File: src/rtl/i2s_rx_axis_if.sv
// AXI4-Stream bundle carrying packed {left, right} sample pairs.
interface i2s_rx_axis_if #(
  parameter int DATA_WIDTH = 32
);
  logic [DATA_WIDTH-1:0] tdata;
  logic                  tvalid;
  logic                  tready;
  logic                  tlast;

  modport master (output tdata, output tvalid, output tlast, input tready);
  modport slave  (input tdata, input tvalid, input tlast, output tready);
endinterface

File: src/rtl/i2s_rx_axis.sv
// I2S receiver: oversamples BCLK/LRCLK/SDATA, packs 16-bit {L, R} pairs into a stream FIFO.
// Define I2S_RX_LJ_MODE_EN for left-justified framing (LRCLK high = left, MSB on the change edge).
//   state     | meaning
//   SYNC_WAIT | not framed; waiting for the LRCLK change into a left slot
//   CAP_L     | capturing the left word
//   CAP_R     | capturing the right word; frame pushed on its 16th bit or at slot end
module i2s_rx_axis #(
  parameter int DATA_WIDTH = 32,
  parameter int FIFO_DEPTH = 4,
  parameter int PACKET_LEN = 0
) (
  input  logic          aclk,
  input  logic          aresetn,
  input  logic          enable,
  input  logic          clear_ovf,
  input  logic          i2s_bclk,
  input  logic          i2s_lrclk,
  input  logic          i2s_sdata,
  i2s_rx_axis_if.master m_axis,
  output logic          overflow,
  output logic          locked
);
  typedef enum logic [1:0] {SYNC_WAIT = 2'd0, CAP_L = 2'd1, CAP_R = 2'd2} state_t;

`ifdef I2S_RX_LJ_MODE_EN
  localparam logic LEFT_LVL = 1'b1;
  localparam logic LJ_MODE  = 1'b1;
`else
  localparam logic LEFT_LVL = 1'b0;
  localparam logic LJ_MODE  = 1'b0;
`endif
  localparam int AW    = $clog2(FIFO_DEPTH);
  localparam int CNT_W = (PACKET_LEN > 1) ? $clog2(PACKET_LEN + 1) : 1;
  localparam logic [CNT_W-1:0] PKT_LAST = CNT_W'(PACKET_LEN);

  state_t              state_q, state_d;
  logic [2:0]          bclk_sync_q, bclk_sync_d;
  logic [1:0]          lr_sync_q, lr_sync_d, sd_sync_q, sd_sync_d;
  logic                lr_valid_q, lr_valid_d, lr_prev_q, lr_prev_d;
  logic [15:0]         sh_q, sh_d, left_q, left_d;
  logic [4:0]          bit_cnt_q, bit_cnt_d;
  logic [DATA_WIDTH:0] mem_q [FIFO_DEPTH];
  logic [DATA_WIDTH:0] mem_d [FIFO_DEPTH];
  logic [AW:0]         wr_ptr_q, wr_ptr_d, rd_ptr_q, rd_ptr_d;
  logic [CNT_W-1:0]    beat_cnt_q, beat_cnt_d, cnt_next;
  logic                overflow_q, overflow_d;

  logic                lr_s, sd_s, bit_edge, lr_change;
  logic                latch_l, push_full, push_short, push_req;
  logic                empty, full, pop, accept, drop, push_last;
  logic [DATA_WIDTH-1:0] push_data;
  logic [DATA_WIDTH:0]   rd_entry;

  assign lr_s     = lr_sync_q[1];
  assign sd_s     = sd_sync_q[1];
  assign bit_edge = bclk_sync_q[1] & ~bclk_sync_q[2];

  always_comb begin
    bclk_sync_d = {bclk_sync_q[1:0], i2s_bclk};
    lr_sync_d   = {lr_sync_q[0], i2s_lrclk};
    sd_sync_d   = {sd_sync_q[0], i2s_sdata};
    lr_valid_d  = lr_valid_q;
    lr_prev_d   = lr_prev_q;
    lr_change   = 1'b0;
    if (!enable) begin
      lr_valid_d = 1'b0;
    end else if (bit_edge) begin
      // the first edge after reset/enable only seeds lr_prev
      lr_valid_d = 1'b1;
      lr_prev_d  = lr_s;
      lr_change  = lr_valid_q && (lr_s != lr_prev_q);
    end
  end

  always_ff @(posedge aclk or negedge aresetn) begin
    if (!aresetn) state_q <= SYNC_WAIT;
    else          state_q <= state_d;
  end

  always_comb begin
    state_d = state_q;
    if (!enable) begin
      state_d = SYNC_WAIT;
    end else if (lr_change) begin
      case (state_q)
        SYNC_WAIT: if (lr_s == LEFT_LVL) state_d = CAP_L;
        CAP_L:     state_d = CAP_R;
        CAP_R:     state_d = CAP_L;
        default:   state_d = SYNC_WAIT;
      endcase
    end
  end

  always_comb begin
    locked     = (state_q != SYNC_WAIT);
    latch_l    = enable && lr_change && (state_q == CAP_L);
    push_full  = enable && bit_edge && !lr_change && (state_q == CAP_R) && (bit_cnt_q == 5'd15);
    push_short = enable && lr_change && (state_q == CAP_R) && (bit_cnt_q != 5'd16);
    push_req   = push_full | push_short;
  end

  // Bits land at 15-bit_cnt, so a short slot is left-aligned with zero LSBs for free.
  always_comb begin
    sh_d      = sh_q;
    bit_cnt_d = bit_cnt_q;
    if (!enable) begin
      sh_d      = '0;
      bit_cnt_d = '0;
    end else if (bit_edge) begin
      if (lr_change) begin
        sh_d      = '0;
        bit_cnt_d = '0;
        if (LJ_MODE) begin
          sh_d[15]  = sd_s;
          bit_cnt_d = 5'd1;
        end
      end else if (!bit_cnt_q[4]) begin
        sh_d[4'd15 - bit_cnt_q[3:0]] = sd_s;
        bit_cnt_d = bit_cnt_q + 5'd1;
      end
    end
    left_d    = latch_l ? sh_q : left_q;
    push_data = {left_q, push_full ? sh_d : sh_q};
  end

  always_comb begin
    empty     = (wr_ptr_q == rd_ptr_q);
    full      = (wr_ptr_q[AW] != rd_ptr_q[AW]) && (wr_ptr_q[AW-1:0] == rd_ptr_q[AW-1:0]);
    pop       = !empty && m_axis.tready;
    accept    = push_req && (!full || pop);
    drop      = push_req && full && !pop;
    cnt_next  = beat_cnt_q + CNT_W'(1);
    push_last = (PACKET_LEN != 0) && (cnt_next == PKT_LAST);
    mem_d     = mem_q;
    wr_ptr_d  = wr_ptr_q;
    rd_ptr_d  = rd_ptr_q;
    beat_cnt_d = beat_cnt_q;
    if (accept) begin
      mem_d[wr_ptr_q[AW-1:0]] = {push_last, push_data};
      wr_ptr_d   = wr_ptr_q + 1'b1;
      beat_cnt_d = push_last ? '0 : cnt_next;
    end
    if (pop) rd_ptr_d = rd_ptr_q + 1'b1;
    overflow_d = drop ? 1'b1 : (clear_ovf ? 1'b0 : overflow_q);
    rd_entry   = mem_q[rd_ptr_q[AW-1:0]];
  end

  always_ff @(posedge aclk or negedge aresetn) begin
    if (!aresetn) begin
      bclk_sync_q <= '0;
      lr_sync_q   <= '0;
      sd_sync_q   <= '0;
      lr_valid_q  <= 1'b0;
      lr_prev_q   <= 1'b0;
      sh_q        <= '0;
      left_q      <= '0;
      bit_cnt_q   <= '0;
      mem_q       <= '{default: '0};
      wr_ptr_q    <= '0;
      rd_ptr_q    <= '0;
      beat_cnt_q  <= '0;
      overflow_q  <= 1'b0;
    end else begin
      bclk_sync_q <= bclk_sync_d;
      lr_sync_q   <= lr_sync_d;
      sd_sync_q   <= sd_sync_d;
      lr_valid_q  <= lr_valid_d;
      lr_prev_q   <= lr_prev_d;
      sh_q        <= sh_d;
      left_q      <= left_d;
      bit_cnt_q   <= bit_cnt_d;
      mem_q       <= mem_d;
      wr_ptr_q    <= wr_ptr_d;
      rd_ptr_q    <= rd_ptr_d;
      beat_cnt_q  <= beat_cnt_d;
      overflow_q  <= overflow_d;
    end
  end

  assign m_axis.tvalid = !empty;
  assign m_axis.tdata  = rd_entry[DATA_WIDTH-1:0];
  assign m_axis.tlast  = rd_entry[DATA_WIDTH];
  assign overflow      = overflow_q;
endmodule

File: src/flat_wrapper.sv
// flat-port wrapper written by rule: the top's interface ports become plain ports
module i2s_rx_axis_flat 
#(
  parameter int DATA_WIDTH = 32,
  parameter int FIFO_DEPTH = 4,
  parameter int PACKET_LEN = 0
)
  (aclk, aresetn, enable, clear_ovf, i2s_bclk, i2s_lrclk, i2s_sdata, overflow, locked, m_axis_tdata, m_axis_tvalid, m_axis_tlast, m_axis_tready);
  i2s_rx_axis_if #(.DATA_WIDTH(DATA_WIDTH)) m_axis_i ();
  input  logic aclk;
  input  logic aresetn;
  input  logic enable;
  input  logic clear_ovf;
  input  logic i2s_bclk;
  input  logic i2s_lrclk;
  input  logic i2s_sdata;
  output logic overflow;
  output logic locked;
  output wire logic [$bits(m_axis_i.tdata)-1:0] m_axis_tdata;
  output wire logic [$bits(m_axis_i.tvalid)-1:0] m_axis_tvalid;
  output wire logic [$bits(m_axis_i.tlast)-1:0] m_axis_tlast;
  input wire logic [$bits(m_axis_i.tready)-1:0] m_axis_tready;
  assign m_axis_tdata = m_axis_i.tdata;
  assign m_axis_tvalid = m_axis_i.tvalid;
  assign m_axis_tlast = m_axis_i.tlast;
  assign m_axis_i.tready = m_axis_tready;
  i2s_rx_axis #(.DATA_WIDTH(DATA_WIDTH), .FIFO_DEPTH(FIFO_DEPTH), .PACKET_LEN(PACKET_LEN)) u_core (.aclk(aclk), .aresetn(aresetn), .enable(enable), .clear_ovf(clear_ovf), .i2s_bclk(i2s_bclk), .i2s_lrclk(i2s_lrclk), .i2s_sdata(i2s_sdata), .m_axis(m_axis_i), .overflow(overflow), .locked(locked));
endmodule
File: config.mk
export PLATFORM = asap7
export DESIGN_NAME = i2s_rx_axis_flat
export DESIGN_NICKNAME = d
export VERILOG_FILES = /design/src/rtl/i2s_rx_axis_if.sv /design/src/rtl/i2s_rx_axis.sv /design/src/flat_wrapper.sv
export SDC_FILE = /design/constraint.sdc
export NUM_CORES = 1
export LEC_CHECK = 0
export BUFFER_PORTS_ARGS = -buffer_cell BUFx2_ASAP7_75t_R
export CELL_PAD_IN_SITES_DETAIL_PLACEMENT = 0
export CELL_PAD_IN_SITES_GLOBAL_PLACEMENT = 1
export CORE_ASPECT_RATIO = 1.75
export CORE_MARGIN = 1.5
export CORE_UTILIZATION = 47
export CORNER = BC
export CTS_BUF_LIST = BUFx2_ASAP7_75t_R
export CTS_CLUSTER_DIAMETER = 50
export CTS_CLUSTER_SIZE = 40
export DETAILED_ROUTE_END_ITERATION = 10
export HOLD_SLACK_MARGIN = 6.0
export PLACE_DENSITY_LB_ADDON = 0.3
export SLEW_MARGIN = 20
export SYNTH_ARGS = -nofsm -noshare
export SYNTH_HDL_FRONTEND = slang
export SYNTH_SLANG_ARGS = --single-unit
export TNS_END_PERCENT = 10
File: constraint.sdc
# times in ps, capacitances in fF
create_clock -name aclk -period 250 [get_ports aclk]
set_clock_uncertainty 20 [all_clocks]
set_input_delay 50 -clock aclk [delete_from_list [all_inputs] [get_ports aclk]]
set_output_delay 50 -clock aclk [all_outputs]
set_load 2 [all_outputs]
# Word level (Yosys, flattened, before mapping)

Index checks and enable logic that the tools add are counted.

Magnitude comparators: 5
Reductions and logical operators: 27
Equality and inequality tests: 12
Bitwise gates (word level): 5
Add/subtract/negate cells: 4
Mux-type cells: 28

Operators by type and width:

| operator                                                                             | number |
|---|---|
| 132-bit bitwise mux                                                                  | 1 |
| 33-bit 2-to-1 mux                                                                    | 3 |
| 16-bit 2-to-1 mux                                                                    | 5 |
| 33-bit binary-select mux with 2-bit select                                           | 1 |
| 33-bit demux with 2-bit select                                                       | 1 |
| 5-bit 2-to-1 mux                                                                     | 4 |
| 16-bit bitwise mux                                                                   | 1 |
| 1-bit logical AND                                                                    | 16 |
| 1-bit 2-to-1 mux                                                                     | 7 |
| 3-bit by 1-bit adder with 3-bit output (second input constant)                       | 2 |
| 3-bit greater-or-equal comparator (second input constant)                            | 2 |
| 2-bit 2-to-1 mux                                                                     | 3 |
| 3-bit inequality test (second input constant)                                        | 2 |
| 2-bit inverter with 3-bit output                                                     | 2 |
| 2-bit case mux with 3 select lines                                                   | 1 |
| 2-bit AND reduction                                                                  | 3 |
| 5-bit by 1-bit adder with 5-bit output (second input constant)                       | 1 |
| 5-bit by 4-bit == test with 1-bit output (second input constant)                     | 1 |
| 4-bit by 5-bit less-than comparator with 1-bit output (second input constant)        | 1 |
| 5-bit inequality test (second input constant)                                        | 1 |
| 1-bit demux with 4-bit select                                                        | 1 |
| 4-bit by 1-bit greater-or-equal comparator with 1-bit output (second input constant) | 1 |
| 1-bit zero test                                                                      | 4 |
| 2-bit by 1-bit inequality test with 1-bit output (second input constant)             | 2 |
| other kinds (13)                                                                     | 15 |

Output and inout port bits: 36
Word-level logic and storage cells: 98
Bits in registers: 187

# Longest topological paths before layout

Gate-level depths: netlist of the first run.

Depth in word-level cells: 12
Mapped depth: 9
Mapped depth without buffers: 6

# Worst setup path after synthesis of the first run

No wires, ideal clock.

Path type: register to register
From: reg u_core.lr_sync_q[1]
To: reg u_core.mem_q[66] (netlist bit)
Required time: 214.9 ps
Period minus slack after synthesis: 251.7 ps
Arrival time: 216.6 ps
Path slack: -1.7 ps
Stages on the path, launching flop included: 8
Path through: DFFASRHQNx1 XNOR2x1 OR5x1 AO21x1 AOI21x1 NAND2x2 BUFx4f AOI21x1

Word-level cells in the longest chain between the ends: 10
Elaborated cells between the ends (all ways): 18
Those cells by class: eq/ne: 1; mux: 7; bitwise: 1; reduce/logical: 9

Ends and longest elaborated chain:

| what                                                        | line               | source |
|---|---|---|
| from (decl)                                                 | i2s_rx_axis.sv:38  | `logic [1:0] lr_sync_q, lr_sync_d, sd_sync_q, sd_sync_d;` |
| from (signal assigned)                                      | i2s_rx_axis.sv:165 | `lr_sync_q <= lr_sync_d;` |
| 1-bit inequality test *                                     | i2s_rx_axis.sv:71  | `lr_change = lr_valid_q && (lr_s != lr_prev_q);` |
| 1-bit logical AND *                                         | i2s_rx_axis.sv:71  |  |
| 1-bit 2-to-1 mux *                                          | i2s_rx_axis.sv:67  | `end else if (bit_edge) begin` |
| 1-bit 2-to-1 mux *                                          | i2s_rx_axis.sv:65  | `if (!enable) begin` |
| branches (longest 6 deep; another with 132-bit bitwise mux) | --                 |  |
| to (signal assigned)                                        | i2s_rx_axis.sv:172 | `mem_q <= mem_d;` |
| to (decl)                                                   | i2s_rx_axis.sv:42  | `logic [DATA_WIDTH:0] mem_q [FIFO_DEPTH];` |

Mark *: on every way between the ends.
A chain may end at the register's enable or synchronous reset.

# Final worst setup path of the first run

From: reg u_core.rd_ptr_q[1]
To: out m_axis_tdata[14]

Word-level cells in the longest chain between the ends: 4

Ends and longest elaborated chain:

| what                                                   | line               | source |
|---|---|---|
| from (decl)                                            | i2s_rx_axis.sv:44  | `logic [AW:0] wr_ptr_q, wr_ptr_d, rd_ptr_q, rd_ptr_d;` |
| from (signal assigned)                                 | i2s_rx_axis.sv:174 | `rd_ptr_q <= rd_ptr_d;` |
| 2-bit inverter with 3-bit output (implied by the code) | i2s_rx_axis.sv:145 | `rd_entry = mem_q[rd_ptr_q[AW-1:0]];` |
| 33-bit binary-select mux with 2-bit select             | i2s_rx_axis.sv:145 |  |
| 33-bit 2-to-1 mux (implied by the code) (2 in a row)   | i2s_rx_axis.sv:145 |  |
| to (decl)                                              | flat_wrapper.sv:19 | `output wire logic [$bits(m_axis_i.tdata)-1:0] m_axis_tdata;` |

Every way passes these cells. The select of a mux whose other input is x is not followed.

==> flow_summary.ini, run 1 <==
[outcome]
status = finished, violations left
violations = negative setup slack

[synthesis]
avgSynthCellArea_um2 = 0.152
yosysTopAreaCell = DFFASRHQNx1
synthArstFlopShare_pct = 100
synth_ff_type = DFFASRHQNx1
synth.yosys.warnings = 1
yosysMostFrequentCell = DFFASRHQNx1
synth-seq-area-share_pct = 50.1
synth_area_um2 = 138
synth.area.top_cells = DFFASRHQNx1, AOI21x1, AO21x1
synth_cell_types = 34
ys_ff_latch = 183
synth_top_area_share_pct = 50.1
netlist_top_cells_count = DFFASRHQNx1, AOI21x1, AO21x1
synthCells = 911

[place]
place.gp.congestion = 0.549
port_buffers = 42
place_ws_ps = 1.85
dpl.hpwl_um = 2160

[routing]
wl_per_cell_um = 2.27
drc_errors = 0
via_per_inst = 6.93
first_pass_iters = 4
drt-initial-drc-count = 204
wl_um = 3070
antenna_left = 0
vias = 9375

[die]
core_area_um2 = 289
die_area_um2 = 410
num_io_pins = 44
rows = 83
start_util_pct = 47.8
die_h_um = 25.7
die_width_um = 16.0

[finish]
final_util_pct = 55.3
multi_input_area_um2 = 59.1
fill_cells = 1531
n_antenna_cell = 0
syn2layout_area_growth_pct = 15.7
drive_above_1_share_pct = 29.8
finalNetCount = 1181
regArea_um2 = 69.4

[sta]
timing.final.ws_setup_ps = -50.4
setup_viol = 158
worstMarginPinSlew_ps = 106
slew_viol_final = 0
layout_worst_path_cycle_share_pct = 120
slew_headroom_pct = 66.8
hold_viol_final = 0
timing.fmax_mhz = 3330
finalCriticalPeriod_ps = 300
rsz0062_at_grt = true

[setup_path]
startpoint = u_core.rd_ptr_q[1]
r2r_slack_ps = -24
path_class = flop to output pin
start_kind = flop
path_cells = BUFx6f, BUFx12f, NAND2x1, OA211x2, AO21x1, BUFx2
cp-end-kind = output pin
crit_family = buffers and inverters
slowest_delay_ps = 50
worstRegToRegCells = 9
crit_path_top_delay_cell = DFFASRHQNx1
critPathBufInv = 3
cp_max_fo = 21
arrival_ps = 230
r2r_end = u_core.mem_q[109]
worstReg2RegStart = u_core.rd_ptr_q[1]
required_ps = 180

[power_and_ir_drop]
p_leak_nw = 93.9
p_per_area_nw_per_um2 = 16600
vdd_drop_max_mv = 6.30

[clock_network]
clk_latency_ps = 65
h-tree-depth = 4
clock_path_buffers = 2
root_buffer = BUFx2
cts_made_buffers = 17
numClockSinks = 183
path_clk_slew_ps = 31
cts_tree = done

[hold_path]
min_path_cells = 1
hp-class = flop to flop
hold_end = u_core.sd_sync_q[1]
holdCritStartpoint = u_core.sd_sync_q[0]

[job]
cap_violations = 0

[global_routing]
grt_pass1_wl_um = 4770
grt_start_max_net_pins = 69
grtUsageTotal_pct = 9.13
first_global_vias = 8480
grt_overflow = 0
cells by family (layout without fill, tap and decap cells):
| kind of cell | Yosys count | count (layout) | share of synthesized area [%] |
|---|---|---|---|
| other | 2 | 184 | 0.0632 |
| XOR/XNOR | 10 | 10 | 1.17 |
| buffers and inverters | 142 | 235 | 7.12 |
| AO/OA/AOI/OAI | 338 | 338 | 26.3 |
| flip-flops | 183 | 183 | 50.1 |
| AND/OR/NAND/NOR | 236 | 236 | 15.2 |
worst register-to-register path, delay by kind of cell (launching register included):
kind / cells / stage delay [ps]
buffers and inverters: 3 / 53
AOI/OAI and AO/OA: 2 / 43
DFF: 1 / 51
xor gates and xnor gates: 1 / 19
and+or+nand+nor: 3 / 77
layout make-up:
class / count / area share [%]
Tie cell: 184 / 5.03
Clock buffer: 21 / 0.957
Sequential cell: 183 / 43.3
Multi-Input combinational cell: 584 / 36.9
Inverter: 66 / 1.81
Clock inverter: 11 / 0.474
Timing Repair Buffer: 137 / 8.43
Tap cell: 166 / 3.02
stage by stage:
step,TNS [ps],area [um^2],hold WS (ps),std cells,power [mW]
2_1_floorplan,0,146,10.8,1093,1.79
3_3_place_gp,0,154,10.9,1287,2.10
4_1_cts,-1730,159,6.44,1349,2.64
5_1_grt,-4071,160,6.56,1352,2.75
6_report,-3121,160,11.3,1352,2.65
3_5_place_dp,0,154,11.2,1287,2.10
timing repair:
action	4_1_cts	5_1_grt
pin swaps	3	8
setup buffers	2	1
endpoints found under the hold margin	62	2
hold buffers	28	2
setup endpoints to repair	83	147
gates resized for setup	13	17
power breakdown:
part           switching (mW)  internal, mW
clock network           0.381         0.133
logic                   0.617         0.602
registers              0.0190         0.898
registers in the layout (all words and copies together), names as in the netlist:
name / cells
u_core.lr_prev_q: 1
u_core.wr_ptr_q: 3
u_core.state_q: 2
u_core.sd_sync_q: 2
u_core.sh_q: 16
u_core.bit_cnt_q: 5
u_core.overflow: 1
u_core.lr_valid_q: 1
u_core.lr_sync_q: 2
u_core.left_q: 16
u_core.rd_ptr_q: 3
u_core.bclk_sync_q: 3
u_core.mem_q: 128
per-layer routing:
metal,up-vias,global-route usage [%],routed length (um)
M3,497,21.1,1770
M2,5426,19.1,1020
M7,-,0,0
M1,3418,-,-
M5,0,1.82,39
M6,0,0,0
M4,34,1.94,248
layout by cell type (no fill, tap or decap), drive strengths merged:
cell	count
AND2	46
AND3	67
AND4	2
AO21	77
AO211	1
AO22	1
AO32	8
AOI21	132
BUF	158
DFFASRHQN	183
INV	77
NAND2	65
NAND3	1
NOR2	16
OA21	61
OA211	33
OAI21	24
OAI22	1
OR2	27
OR3	8
OR4	2
OR5	2
TIEHI	183
TIELO	1
XNOR2	7
XOR2	3
worst max-delay path by stage:
stage                       end  slack [ps]  cells past startpoint
4_1_cts        m_axis_tdata[14]         -51                      6
5_1_grt         m_axis_tdata[4]         -61                      6
3_3_place_gp   u_core.mem_q[12]           4                      7
3_5_place_dp   u_core.mem_q[17]           2                      7
2_1_floorplan  u_core.mem_q[66]           2                      7
6_report       m_axis_tdata[14]         -50                      6
No activity file was read; power rests on OpenSTA's default activity.
==> run 2, diff against run 1 <==
--- a/config.mk
+++ b/config.mk
@@ -10,7 +10,7 @@
 export CELL_PAD_IN_SITES_GLOBAL_PLACEMENT = 1
 export CORE_ASPECT_RATIO = 1.75
 export CORE_MARGIN = 1.5
-export CORE_UTILIZATION = 47
+export CORE_UTILIZATION = 40
 export CORNER = BC
 export CTS_BUF_LIST = BUFx2_ASAP7_75t_R
 export CTS_CLUSTER_DIAMETER = 50
==> flow_summary.ini, run 2 (synthesis results as in run 1) <==
[routing]
drt-initial-drc-count = 135
drc_errors = 0
wl_per_cell_um = 2.27
vias = 9300
antenna_left = 0
wl_um = 3130
first_pass_iters = 4
via_per_inst = 6.76

[place]
dpl-instance-area_um2 = 155
port_buffers = 42
place_ws_ps = 0.192
dpl.cell_count = 1302
place.gp.congestion = 0.548
dpl.hpwl_um = 2180

[die]
core_area_um2 = 341
start_util_pct = 40.6
rows = 90
die_width_um = 17.1
die_h_um = 27.6
num_io_pins = 44
die_area_um2 = 471

[setup_path]
path_depth = 7
crit_family = buffers and inverters
r2r_end = u_core.mem_q[110]
start_kind = flop
path_cells = BUFx3, BUFx6f, BUFx12f, NAND2x1, OA211x2, AO21x1, BUFx3
crit_path_top_delay_cell = DFFASRHQNx1
cp_max_fo = 16
worstRegToRegCells = 10
critPathBufInv = 4
worstReg2RegStart = u_core.rd_ptr_q[1]
r2r_slack_ps = -39
required_ps = 180
arrival_ps = 234
path_class = flop to output pin
slowest_delay_ps = 51
cp-end-kind = output pin
cp_common_cell = BUFx3

[clock_network]
clk_latency_ps = 66
root_buffer = BUFx2
cts_made_buffers = 17
h-tree-depth = 4
path_clk_slew_ps = 32
clock_path_buffers = 2
cts_tree = done
numClockSinks = 183

[global_routing]
grt_start_max_net_pins = 69
grt_overflow = 0
grtUsageTotal_pct = 8.06
first_global_vias = 8609
grt_pass1_wl_um = 4740

[sta]
setup_tns_ps = -5618
finalCriticalPeriod_ps = 304
slew_headroom_pct = 65.9
layout_worst_path_cycle_share_pct = 122
rsz0062_at_grt = true
slew_viol_final = 0
timing.fmax_mhz = 3290
setup_viol = 164
hold_viol_final = 0
timing.final.ws_setup_ps = -54.0
worstMarginPinSlew_ps = 109
hold_ws_ps = 11.9

[finish]
top_register = u_core.mem_q
largest_register_ffs = 128
syn2layout_area_growth_pct = 17.0
final_util_pct = 47.4
layout_common_cells = DFFASRHQNx1, TIEHIx1, AOI21x1
n_antenna_cell = 0
design_area_um2 = 162
drive_above_1_share_pct = 30.3
finalNetCount = 1193
reg.largest.list = u_core.mem_q x128, u_core.left_q x16, u_core.sh_q x16
stdcell_count = 1376

[power_and_ir_drop]
switching_share_pct = 37.7
p_per_area_nw_per_um2 = 17300
seqPwrFrac_pct = 32.8
clkPwrFrac_pct = 17.9
internal_power_mw = 1.74
vdd_drop_max_mv = 6.38
p_leak_nw = 95.0
p_total_mw = 2.80
p_sw_mw = 1.05
p_comb_share_pct = 49.3

[hold_path]
hold_end = u_core.bclk_sync_q[1]
holdCritStartpoint = u_core.bclk_sync_q[0]
min_path_cells = 1
hp-class = flop to flop

[outcome]
status = finished, violations left
violations = negative setup slack

[job]
cap_violations = 0
## run 2: cell types whose count changed in the layout (fill, tap and decap cells not counted), moves of 2 or more
| cell | change |
|---|---|
| BUFx12f | +2 |
| BUFx3 | +28 |
| INVx4 | -2 |
| BUFx10 | +2 |
| BUFx2 | -20 |
## run 2: what timing repair did
| action | 4_1_cts | 5_1_grt |
|---|---|---|
| gates cloned | 1 | 6 |
| pin swaps | 8 | 2 |
| setup buffers | 5 | 3 |
| resized for setup | 38 | 25 |
| endpoints found under the setup margin | 96 | 164 |
| hold buffers | 27 | 2 |
| endpoints found under the hold margin | 112 | 17 |
## run 2: power by group through the flow
| stage | Combinational (mW) | Sequential (mW) | Clock, mW |
|---|---|---|---|
| 6_report | 1.38 | 0.917 | 0.500 |
| 5_1_grt | 1.44 | 0.918 | 0.537 |
| 4_1_cts | 1.28 | 0.917 | 0.508 |
| 3_5_place_dp | 1.16 | 0.947 | 0 |
| 3_3_place_gp | 1.16 | 0.946 | 0 |
| 2_1_floorplan | 0.848 | 0.946 | 0 |
## run 2: how the worst max path moves through the flow
stage | from | to | slack [ps]
5_1_grt | u_core.rd_ptr_q[1] | m_axis_tdata[15] | -65
4_1_cts | u_core.rd_ptr_q[1] | m_axis_tdata[2] | -52
2_1_floorplan | u_core.lr_sync_q[1] | u_core.mem_q[66] | 2
6_report | u_core.rd_ptr_q[1] | m_axis_tdata[6] | -54
3_3_place_gp | u_core.lr_sync_q[1] | u_core.mem_q[106] | 3
3_5_place_dp | u_core.lr_sync_q[1] | u_core.mem_q[13] | 0.2
## run 2: metal layers
layer,part of all wire [%],routed length (um),global-route usage [%],up-vias
M1,-,-,-,3440
M2,35,1090,16.9,5419
M3,57,1800,18.4,400
M4,6.5,203,2.06,41
M5,1.3,40,1.48,0
M6,0,0,0,0
M7,0,0,0,-
## run 2: layout make-up
| type | count | area (um^2) |
|---|---|---|
| sequential | 183 | 69.4 |
| inverter | 66 | 2.92 |
| multi-input combinational | 584 | 59.1 |
| fill | 1776 | 179 |
| clock buffer | 20 | 1.46 |
| tie | 184 | 8.05 |
| clock inverter | 10 | 0.700 |
| timing repair buffer | 149 | 15.1 |
| tap | 180 | 5.25 |
==> run 3, diff against run 2 <==
==> constraint.sdc (replaced) <==
# times in ps, capacitances in fF
create_clock -name aclk -period 340 [get_ports aclk]
set_clock_uncertainty 20 [all_clocks]
set_input_delay 68 -clock aclk [delete_from_list [all_inputs] [get_ports aclk]]
set_output_delay 68 -clock aclk [all_outputs]
set_load 2 [all_outputs]
==> flow_summary.ini, run 3 (synthesis results as in run 1) <==
[setup_path]
required_ps = 252
arrival_ps = 244
cp_max_fo = 16
start_kind = flop
slowest_delay_ps = 47
worstRegToRegCells = 9
path_class = flop to output pin
cp-end-kind = output pin
cp_common_cell = BUFx12f
path_cells = BUFx6f, BUFx12f, INVx5, BUFx12f, OAI21x1, AO21x1, BUFx3
crit_path_top_delay_cell = DFFASRHQNx1

[place]
dpl.cell_count = 1273
port_buffers = 42
dpl.hpwl_um = 2120
dpl-instance-area_um2 = 151
place.gp.congestion = 0.549

[global_routing]
grt_overflow = 0
first_global_vias = 8385
grt_start_max_net_pins = 69
grtUsageTotal_pct = 8.07
grt_pass1_wl_um = 4740

[clock_network]
path_clk_slew_ps = 35
clock_path_buffers = 2
h-tree-depth = 4
numClockSinks = 183
clk_latency_ps = 66
cts_tree = done
cts_made_buffers = 17
root_buffer = BUFx2

[die]
num_io_pins = 44
die_area_um2 = 471
core_area_um2 = 341
die_width_um = 17.1
rows = 90
die_h_um = 27.6
start_util_pct = 40.6

[finish]
finalNetCount = 1153
layout_common_cells = DFFASRHQNx1, TIEHIx1, AOI21x1
top_register = u_core.mem_q
stdcell_count = 1338
reg.largest.list = u_core.mem_q x128, u_core.left_q x16, u_core.sh_q x16
design_area_um2 = 158
syn2layout_area_growth_pct = 13.9
n_antenna_cell = 0
drive_above_1_share_pct = 27.7
largest_register_ffs = 128

[sta]
timing.fmax_mhz = 3020
hold_ws_ps = 11.7
slew_headroom_pct = 53.7
worstMarginPinSlew_ps = 148
rsz0062_at_grt = true
finalCriticalPeriod_ps = 332
setup_viol = 0
hold_viol_final = 0
layout_worst_path_cycle_share_pct = 97.5
slew_viol_final = 0

[power_and_ir_drop]
p_leak_nw = 89.6
seqPwrFrac_pct = 33.7
p_comb_share_pct = 47.0
clkPwrFrac_pct = 19.3
p_per_area_nw_per_um2 = 12700
p_sw_mw = 0.787
switching_share_pct = 39.2
vdd_drop_max_mv = 4.69
internal_power_mw = 1.22

[job]
cap_violations = 0

[hold_path]
hp-class = flop to flop
min_path_cells = 1

[outcome]
status = finished clean

[routing]
wl_per_cell_um = 2.35
route.m4.wl_um = 211
top_layer_used = M5
drc_errors = 0
wl_um = 3140
wl_m3_um = 1770
drt-initial-drc-count = 244
first_pass_iters = 4
vias = 9308
via_per_inst = 6.96
drt-m2-wl_um = 1120
antenna_left = 0
[run 3: cell types whose count changed in the layout (fill, tap and decap cells not counted), sizes merged]
cell | before | now
BUF | 169 | 127
INV | 76 | 80
[run 3: final cells by class]
type	instances	area (um^2)
fillers	1814	184
clock inverters	14	1.06
clock buffers	18	1.31
inverters	66	2.95
multi-input cells	584	59.0
flip-flops and latches	183	69.4
well taps	180	5.25
tie cells	184	8.05
repair buffers	109	10.6
[run 3: metrics by stage]
stage          setup WS [ps]  setup TNS, ps  util [%]  power (mW)
2_1_floorplan           76.0              0         -        1.32
3_3_place_gp            47.9              0      44.4        1.52
3_5_place_dp            45.2              0      44.4        1.52
4_1_cts                -5.21          -58.5      45.6        1.93
5_1_grt                -2.12          -5.30      46.2        2.08
6_report                8.40              0      46.2        2.01
[run 3: path summary, 6_finish.rpt]
path	startpoint	end	slack [ps]
setup reg to reg	u_core.rd_ptr_q[1]	u_core.mem_q[6]	41
min in group asynchronous	aresetn	u_core.lr_sync_q[0]	19
hold reg to reg	u_core.lr_sync_q[0]	u_core.lr_sync_q[1]	12
setup / recovery	u_core.rd_ptr_q[1]	m_axis_tdata[5]	8
max in group asynchronous	aresetn	u_core.mem_q[17]	187
hold / removal	u_core.lr_sync_q[0]	u_core.lr_sync_q[1]	12
[run 3: what timing repair did]
action,in CTS,in global routing
endpoints found under the setup margin,28,30
hold buffers,17,1
pin swaps,3,1
gates cloned,2,3
setup buffers,1,9
hold endpoints to repair,42,1
resized for setup,9,21
[run 3: power groups by stage]
stage	Clock (mW)	Sequential, mW	Combinational [mW]
final	0.388	0.677	0.944
after global placement	0	0.699	0.823
after detailed placement	0	0.699	0.823
after global routing	0.415	0.679	0.989
after CTS	0.394	0.678	0.859
after floorplan	0	0.695	0.624
[run 3: layer usage]
metal	vias up	track usage (%)
M7	-	0
M6	0	0
M5	0	1.33
M4	35	1.94
M3	432	18.4
M2	5478	17.2
M1	3363	-
[run 3: critical path, delay by kind of cell, from the launching register on]
kind                   cells  cell delay (ps)
AO/OA/AOI/OAI              2               39
flip-flops                 1               47
buffers and inverters      5               67
